===== config.mk =====
export PLATFORM = asap7
export DESIGN_NAME = my_rr_mux_flat
export DESIGN_NICKNAME = d
export VERILOG_FILES = /design/src/rtl/my_rr_mux_if.sv /design/src/rtl/my_rr_mux.sv /design/src/flat_wrapper.sv
export SDC_FILE = /design/constraint.sdc
export NUM_CORES = 1
export LEC_CHECK = 0
export BUFFER_PORTS_ARGS = -buffer_cell BUFx2_ASAP7_75t_R
export CORE_ASPECT_RATIO = 0.7
export CORE_MARGIN = 1
export CORE_UTILIZATION = 50
export CORNER = WC
export DETAILED_ROUTE_END_ITERATION = 16
export PLACE_DENSITY = 0.81
export SLEW_MARGIN = 40
export SYNTH_ARGS = -nofsm -noshare
export SYNTH_HDL_FRONTEND = slang
export SYNTH_SLANG_ARGS = --single-unit

===== constraint.sdc =====
# times in ps, capacitances in fF
create_clock -name clk -period 893 [get_ports clk]
set_clock_uncertainty 10 [all_clocks]
set_input_delay 178.6 -clock clk [delete_from_list [all_inputs] [get_ports clk]]
set_output_delay 178.6 -clock clk [all_outputs]
set_load 2 [all_outputs]

===== src/rtl/my_rr_mux_if.sv =====
// my_rr_mux_if: bundles the input-side and output-side handshake signals of
// my_rr_mux.
//   in_data   CHANNELS*WIDTH  packed input words, channel i at [i*WIDTH +: WIDTH]
//   in_valid  CHANNELS        per-channel valid
//   in_ready  CHANNELS        per-channel ready, at most one bit high
//   mode      1               0 = fixed select via sel, 1 = round-robin
//   sel       SEL_W           channel index used in fixed mode
//   out_data  WIDTH           registered selected word
//   out_chan  SEL_W           registered index of the supplying channel
//   out_valid 1               output register holds a word
//   out_ready 1               consumer accepts the word
// Modports: master drives the producers/consumer side, slave is the mux.
interface my_rr_mux_if #(
  parameter int WIDTH    = 16,
  parameter int CHANNELS = 8
);
  localparam int SEL_W = $clog2(CHANNELS);

  logic [CHANNELS*WIDTH-1:0] in_data;
  logic [CHANNELS-1:0]       in_valid;
  logic [CHANNELS-1:0]       in_ready;
  logic                      mode;
  logic [SEL_W-1:0]          sel;
  logic [WIDTH-1:0]          out_data;
  logic [SEL_W-1:0]          out_chan;
  logic                      out_valid;
  logic                      out_ready;

  modport master (
    output in_data, in_valid, mode, sel, out_ready,
    input  in_ready, out_data, out_chan, out_valid
  );

  modport slave (
    input  in_data, in_valid, mode, sel, out_ready,
    output in_ready, out_data, out_chan, out_valid
  );
endinterface


===== src/rtl/my_rr_mux.sv =====
// my_rr_mux: selects one of CHANNELS WIDTH-bit valid/ready input streams and
// forwards it through a single output register stage.
//   clk    system clock, all state updates on the rising edge
//   rst_n  synchronous active-low reset
//   bus    my_rr_mux_if.slave: in_data/in_valid/in_ready, mode, sel,
//          out_data/out_chan/out_valid/out_ready
// mode=0 follows sel (no grant when sel is out of range or not valid);
// mode=1 round-robins over valid channels starting at ptr.
module my_rr_mux #(
  parameter int WIDTH    = 16,
  parameter int CHANNELS = 8
) (
  input logic        clk,
  input logic        rst_n,
  my_rr_mux_if.slave bus
);
  localparam int SEL_W = $clog2(CHANNELS);
  localparam logic [SEL_W:0]   CHANNELS_W = (SEL_W+1)'(CHANNELS);
  localparam logic [SEL_W-1:0] LAST_CHAN  = SEL_W'(CHANNELS - 1);

  logic [WIDTH-1:0] word [CHANNELS];

  genvar gi;
  generate
    for (gi = 0; gi < CHANNELS; gi++) begin : g_unpack
      assign word[gi] = bus.in_data[gi*WIDTH +: WIDTH];
    end
  endgenerate

  logic                out_valid_reg;
  logic [WIDTH-1:0]    out_data_reg;
  logic [SEL_W-1:0]    out_chan_reg;
  logic [SEL_W-1:0]    ptr_reg;
  logic [SEL_W-1:0]    ptr_next;

  logic                load;
  logic                grant_valid;
  logic [SEL_W-1:0]    grant;
  logic [SEL_W:0]      idx;
  logic [CHANNELS-1:0] in_ready;

  // The output register can take a new word when empty or being drained.
  assign load = !out_valid_reg || bus.out_ready;

  always_comb begin
    grant_valid = 1'b0;
    grant       = '0;
    idx         = '0;
    if (!bus.mode) begin
      if ({1'b0, bus.sel} < CHANNELS_W) begin
        if (bus.in_valid[bus.sel]) begin
          grant_valid = 1'b1;
          grant       = bus.sel;
        end
      end
    end else begin
      // Scan from the farthest position back towards ptr so the last hit,
      // which wins, is the first valid channel at or after ptr.
      // idx is one bit wider so ptr+k cannot overflow before the wrap.
      for (int k = CHANNELS - 1; k >= 0; k--) begin
        idx = {1'b0, ptr_reg} + (SEL_W+1)'(k);
        if (idx >= CHANNELS_W) begin
          idx = idx - CHANNELS_W;
        end
        if (bus.in_valid[idx]) begin
          grant_valid = 1'b1;
          grant       = idx[SEL_W-1:0];
        end
      end
    end
  end

  always_comb begin
    in_ready = '0;
    if (rst_n && load && grant_valid) begin
      in_ready[grant] = 1'b1;
    end
  end

  assign ptr_next = (grant == LAST_CHAN) ? '0 : grant + 1'b1;

  always_ff @(posedge clk) begin
    if (!rst_n) begin
      out_valid_reg <= 1'b0;
      out_data_reg  <= '0;
      out_chan_reg  <= '0;
      ptr_reg       <= '0;
    end else if (load) begin
      if (grant_valid) begin
        out_valid_reg <= 1'b1;
        out_data_reg  <= word[grant];
        out_chan_reg  <= grant;
        if (bus.mode) begin
          ptr_reg <= ptr_next;
        end
      end else begin
        out_valid_reg <= 1'b0;
      end
    end
  end

  assign bus.in_ready  = in_ready;
  assign bus.out_valid = out_valid_reg;
  assign bus.out_data  = out_data_reg;
  assign bus.out_chan  = out_chan_reg;
endmodule

===== src/flat_wrapper.sv =====
// flat-port wrapper written by rule: the top's interface ports become plain ports
module my_rr_mux_flat 
#(
  parameter int WIDTH    = 16,
  parameter int CHANNELS = 8
)
  (clk, rst_n, bus_in_data, bus_in_valid, bus_mode, bus_sel, bus_out_ready, bus_in_ready, bus_out_data, bus_out_chan, bus_out_valid);
  my_rr_mux_if #(.WIDTH(WIDTH), .CHANNELS(CHANNELS)) bus_i ();
  input logic clk;
  input logic rst_n;
  input wire logic [$bits(bus_i.in_data)-1:0] bus_in_data;
  input wire logic [$bits(bus_i.in_valid)-1:0] bus_in_valid;
  input wire logic [$bits(bus_i.mode)-1:0] bus_mode;
  input wire logic [$bits(bus_i.sel)-1:0] bus_sel;
  input wire logic [$bits(bus_i.out_ready)-1:0] bus_out_ready;
  output wire logic [$bits(bus_i.in_ready)-1:0] bus_in_ready;
  output wire logic [$bits(bus_i.out_data)-1:0] bus_out_data;
  output wire logic [$bits(bus_i.out_chan)-1:0] bus_out_chan;
  output wire logic [$bits(bus_i.out_valid)-1:0] bus_out_valid;
  assign bus_i.in_data = bus_in_data;
  assign bus_i.in_valid = bus_in_valid;
  assign bus_i.mode = bus_mode;
  assign bus_i.sel = bus_sel;
  assign bus_i.out_ready = bus_out_ready;
  assign bus_in_ready = bus_i.in_ready;
  assign bus_out_data = bus_i.out_data;
  assign bus_out_chan = bus_i.out_chan;
  assign bus_out_valid = bus_i.out_valid;
  my_rr_mux #(.WIDTH(WIDTH), .CHANNELS(CHANNELS)) u_core (.clk(clk), .rst_n(rst_n), .bus(bus_i));
endmodule

* Yosys cells after proc, flatten, opt, wreduce, memory -nomap -nowiden
Cells that the tools add are included.
** Storage, ports and cells
- Word-level logic and storage cells :: 111
- Register bits :: 23
- Input bits :: 143
** Cells by class
- Multiplexer cells :: 62
- Reductions and logical operators :: 7
- Equal/unequal tests :: 1
- Bitwise gates (word level) :: 1
- $lt $le $gt $ge :: 20
- $add $sub $neg :: 16
** Operators with widths (number)
- 4-bit 2-to-1 mux :: 16
- 16-bit binary-select mux with 3-bit select :: 1
- 3-bit 2-to-1 mux :: 11
- 4-bit >= comparator, second input constant :: 8
- 4-bit less-than comparator, second input constant :: 8
- 16-bit 2-to-1 mux :: 2
- 4-bit subtractor, second input constant :: 7
- 1-bit binary-select mux with 3-bit select :: 9
- 1-bit 2-to-1 mux :: 21
- 3-bit by 3-bit adder with 4-bit output, second input constant :: 4
- 3-bit by 2-bit adder with 4-bit output, second input constant :: 2
- 3-bit by 4-bit less-than comparator with 1-bit output, second input constant :: 2
- 8-bit 2-to-1 mux :: 1
- 3-bit by 1-bit adder with 4-bit output, second input constant :: 1
- 3-bit by 4-bit >= comparator with 1-bit output, second input constant :: 1
- 3-bit inverter with 4-bit output :: 1
- 3-bit by 4-bit subtractor with 4-bit output, second input constant :: 1
- 3-bit by 1-bit adder with 3-bit output, second input constant :: 1
- 1-bit demux with 3-bit select :: 1
- 3-bit == test, second input constant :: 1
- 3-bit by 1-bit >= comparator with 1-bit output, second input constant :: 1
- 1-bit logical AND :: 3
- 3-bit AND reduction :: 1
- 2-bit AND reduction :: 1
- other kinds (2) :: 2

* Depth between registers and ports, before layout
- Depth in word-level cells :: 20
- Depth in mapped cells :: 14
- Depth with buffers taken out :: 10

* Worst setup path after synthesis
No wires, ideal clock.
- Path kind :: input to output
- Start point :: in bus_in_valid[7]
- End point :: out bus_in_ready[4]
- Path buffers :: 3
- Required time :: 704.4 ps
- Cell stages on the path :: 12
- Data arrival time :: 690.8 ps
- Setup slack :: 13.6 ps
- Path through :: NAND2x1 -> OA211x2 -> OR3x1 -> OA211x2 -> AO221x1 -> AO221x1 -> BUFx3 -> OAI21x1 -> BUFx4f -> BUFx4f -> AND2x2 -> AND2x2
** Between the ends
- Cells in the longest elaborated chain, start to end :: 16
- Elaborated cells on any way between the ends :: 45
- Classes of those cells :: order compare: 2; mux: 41; reduce/logical: 2
** Ends and longest elaborated chain
- start, declared :: RTL line flat_wrapper.sv:12 : input wire logic [$bits(bus_i.in_valid)-1:0] bus_in_valid;
- 1-bit binary-select mux with 3-bit select :: RTL line my_rr_mux.sv:65 : if (bus.in_valid[idx]) begin
- 1-bit 2-to-1 mux (not written as such) :: RTL line my_rr_mux.sv:65
- 3-bit 2-to-1 mux (8 in a row) :: RTL line my_rr_mux.sv:65
- 3-bit 2-to-1 mux :: RTL line my_rr_mux.sv:49 : if (!bus.mode) begin
- 3-bit by 4-bit less-than comparator with 1-bit output (not written as such) or 3-bit by 1-bit >= comparator with 1-bit output (tied branches) :: RTL line my_rr_mux.sv:76 : in_ready[grant] = 1'b1;
- 1-bit logical AND (not written as such) :: RTL line my_rr_mux.sv:76
- 1-bit 2-to-1 mux (not written as such) :: RTL line my_rr_mux.sv:76
- 1-bit demux with 3-bit select :: RTL line my_rr_mux.sv:76
- 8-bit 2-to-1 mux (*) :: RTL line my_rr_mux.sv:75 : if (rst_n && load && grant_valid) begin
- end, declared :: RTL line flat_wrapper.sv:16 : output wire logic [$bits(bus_i.in_ready)-1:0] bus_in_ready;
Every way passes the cells marked *; elsewhere a longest branch is shown, timed or not. The select of a mux whose other input is x is not followed.

* Worst setup path in the final report
- Start point :: reg u_core.ptr_reg[0]
- End point :: out bus_in_ready[7]
** Between the ends
- Cells in the longest elaborated chain, start to end :: 20
- Elaborated cells on any way between the ends :: 80
- Classes of those cells :: add/sub: 15; order compare: 10; mux: 53; reduce/logical: 2
** Ends and longest elaborated chain
- start, declared :: RTL line my_rr_mux.sv:33 : logic [SEL_W-1:0] ptr_reg;
- start signal, assigned :: RTL line my_rr_mux.sv:94 : ptr_reg <= ptr_next;
- 3-bit by 3-bit adder with 4-bit output :: RTL line my_rr_mux.sv:61 : idx = {1'b0, ptr_reg} + (SEL_W+1)'(k);
- 4-bit subtractor or 4-bit >= comparator (tied branches) :: RTL line my_rr_mux.sv:63, my_rr_mux.sv:62
- 4-bit 2-to-1 mux :: RTL line my_rr_mux.sv:62 : if (idx >= CHANNELS_W) begin
- 4-bit 2-to-1 mux :: RTL line my_rr_mux.sv:49
- 1-bit binary-select mux with 3-bit select :: RTL line my_rr_mux.sv:65
- 1-bit 2-to-1 mux (not written as such) :: RTL line my_rr_mux.sv:65
- 3-bit 2-to-1 mux (8 in a row) :: RTL line my_rr_mux.sv:65
- 3-bit 2-to-1 mux :: RTL line my_rr_mux.sv:49
- 3-bit by 4-bit less-than comparator with 1-bit output (not written as such) or 3-bit by 1-bit >= comparator with 1-bit output (tied branches) :: RTL line my_rr_mux.sv:76
- 1-bit logical AND (not written as such) :: RTL line my_rr_mux.sv:76
- 1-bit 2-to-1 mux (not written as such) :: RTL line my_rr_mux.sv:76
- 1-bit demux with 3-bit select :: RTL line my_rr_mux.sv:76
- 8-bit 2-to-1 mux (*) :: RTL line my_rr_mux.sv:75
Marked as above.

==> results.cfg <==
[timing]
final_max_slew_viol_count = 0
rsz0062_at_grt = no
fin_crit_ps = 879
tightestPinTransition_ps = 190
finalCritPeriodShare_pct = 98.5
fin_setup_tns_ps = 0
finalSetupViolCount = 0
clock.fmax_mhz = 1140
slew_headroom_pct = 40.7
hold_viol = 0

[yosys]
ys_warn_count = 1
yosysUniqueCellTypes = 31
netlist_top_cells_count = 116 x OA211x2, 42 x AO21x1, 38 x BUFx2
yosysTopAreaCell = OA211x2
seq_area_frac_synth_pct = 12.1
synth_top_area_share_pct = 24.4
synth_seq_cells = 23
ys.flop_type = DFFHQNx1
syn_inst = 472
synth_most_common_cell = OA211x2
netlist_top_cells_area = OA211x2 24%, AO211x2 14%, DFFHQNx1 12%
async_flop_share_pct = 0
syn-cell-area_um2 = 55.6
synth_nets = 615
syn_avg_cell_area_um2 = 0.118

[detailed_routing]
first_pass_iters = 4
drcViolationCount = 0
drt-total-wl_um = 1620
via_per_inst = 8.18
vias = 5643
ant_nets = 0
drtIter0Drc = 210
post_drt_wl_per_cell_um = 2.35

[setup_path]
cp-start-kind = register
worstPathCellList = BUFx3 -> AND2x2 -> AO21x2 -> AO22x1 -> OA211x2 -> AO221x1 -> AO221x2 -> OA21x2 -> AND2x2 -> AND2x2 -> BUFx2
path_max_fanout = 5
required_ps = 704
cp.arrival_ps = 691
cpMostUsedCell = AND2x2
max_stage_delay_ps = 108
critPathKind = register to output port
regToRegSetupSlack_ps = 98
slowest_stage = DFFHQNx1
crit_path_end_kind = output port

[power_and_ir_drop]
total_power_uw = 243
max-vdd-ir-drop_v = 0.00138
p_per_area_nw_per_um2 = 3480
power.leakage_nw = 844

[layout]
synthToLayoutAreaGrowth_pct = 25.4
fin_util_pct = 64.3
drive_gt1_share_pct = 66.1
largest_reg_flops = 16
final_cell_count_no_fill = 690
n_antenna_cell = 0
fin_nets = 770

[placed_design]
gp_congestion = 0.617
place_inst = 670
io_buffers = 170
hpwl_um = 1250

[clock_tree]
htree_num_levels = 1
cts_hold_buffers = 0
cts-root-buf = BUFx4
insertion_delay_ps = 76
tritoncts = built
clk_path_buf_depth = 2
path_clk_slew_ps = 38
numCtsBuffers = 3
clkSinkCount = 23

[floorplan]
fp-row-count = 32
dieArea_um2 = 158
start_util_pct = 51.3
fp.dieH_um = 10.8
core_area_um2 = 108
ios = 171
die_w_um = 14.6

[hold_path]
min_path_type = register to register

[run_status]
status = completed

[global_route]
grt_pass1_vias = 5136
grt_overflow = 0
grt_pass1_wl_um = 2430
grt_max_degree = 66
track_usage_pct = 11.8

[flow_run]
cap_viol_max_count = 0
## what timing repair did
action,in CTS,in global routing
cloned,0,2
gates resized for setup,7,12
setup buffers,1,7
pin swaps,0,3
setup endpoints to repair,8,8
## placed cells by master, fill, tap and decap left out, types with 3 or more instances in the layout
| master | synthesis | layout |
|---|---|---|
| BUFx2 | 38 | 186 |
| OA211x2 | 116 | 116 |
| AO21x1 | 42 | 39 |
| AO211x2 | 34 | 34 |
| INVx1 | 34 | 32 |
| OR3x1 | 28 | 28 |
| AND2x2 | 26 | 26 |
| AND3x1 | 27 | 26 |
| DFFHQNx1 | 23 | 22 |
| NAND2x1 | 21 | 21 |
| OAI21x1 | 11 | 11 |
| OA21x2 | 11 | 11 |
| BUFx3 | 7 | 8 |
| AOI211x1 | 7 | 7 |
| NOR2x1 | 7 | 6 |
| XNOR2x2 | 5 | 5 |
| AO22x1 | 4 | 4 |
| AO21x2 | 0 | 3 |
| AOI22x1 | 3 | 3 |
| AND4x1 | 3 | 3 |
| OA31x2 | 3 | 3 |
| BUFx4 | 0 | 3 |
| BUFx6f | 4 | 3 |
## cell type report
type | count | area [um2]
clock buffers | 4 | 0.379
fillers | 575 | 38.6
inverters | 34 | 1.57
multi-input cells | 363 | 43.2
flip-flops and latches | 23 | 6.72
well taps | 64 | 1.87
repair buffers | 202 | 15.9
## logic make-up (layout without fill, tap and decap cells)
| group | after synthesis | in the layout | share of synthesized area (%) |
|---|---|---|---|
| buf+inv | 86 | 240 | 10.4 |
| xor+xnor | 5 | 5 | 1.44 |
| compound gates | 239 | 239 | 56.8 |
| simple gates | 119 | 119 | 19.2 |
| flops | 23 | 23 | 12.1 |
## stage by stage
stage          worst slack (ps)  cell area [um2]  hold slack (ps)
6_report                   13.6             69.6              107
3_5_place_dp               27.1             66.8              107
3_3_place_gp               37.1             66.8              105
4_1_cts                    2.01             67.4              107
5_1_grt                   0.632             69.6              111
2_1_floorplan              13.6             55.5              111
## metal layers
| layer | global-route usage, % | up-vias | wire (um) |
|---|---|---|---|
| M5 | 2.53 | 0 | 92 |
| M1 | - | 2125 | - |
| M2 | 27.8 | 2938 | 590 |
| M6 | 0 | 0 | 0 |
| M4 | 5.20 | 99 | 230 |
| M3 | 21.8 | 481 | 707 |
| M7 | 0 | - | 0 |
## power by group
| group | switching (mW) | total, mW | internal, mW |
|---|---|---|---|
| clock network | 0.00705 | 0.0127 | 0.00561 |
| logic | 0.0943 | 0.193 | 0.0975 |
| registers | 0.00253 | 0.0373 | 0.0347 |
## worst max-delay path, delay by kind of cell (launching register included)
kind | cells | cell delay [ps]
AO/OA/AOI/OAI | 6 | 319
buffers and inverters | 2 | 82
flip-flops | 1 | 108
AND/OR/NAND/NOR | 3 | 104
## path summary, 6_finish.rpt
path                           from                      end  depth (start not counted)
max               u_core.ptr_reg[0]          bus_in_ready[7]                         11
min          u_core.bus.out_chan[1]   u_core.bus.out_chan[1]                          2
max reg2reg       u_core.ptr_reg[0]  u_core.bus.out_data[14]                         14
min reg2reg  u_core.bus.out_chan[1]   u_core.bus.out_chan[1]                          2
Note: power is estimated with default switching activity, not from simulation.
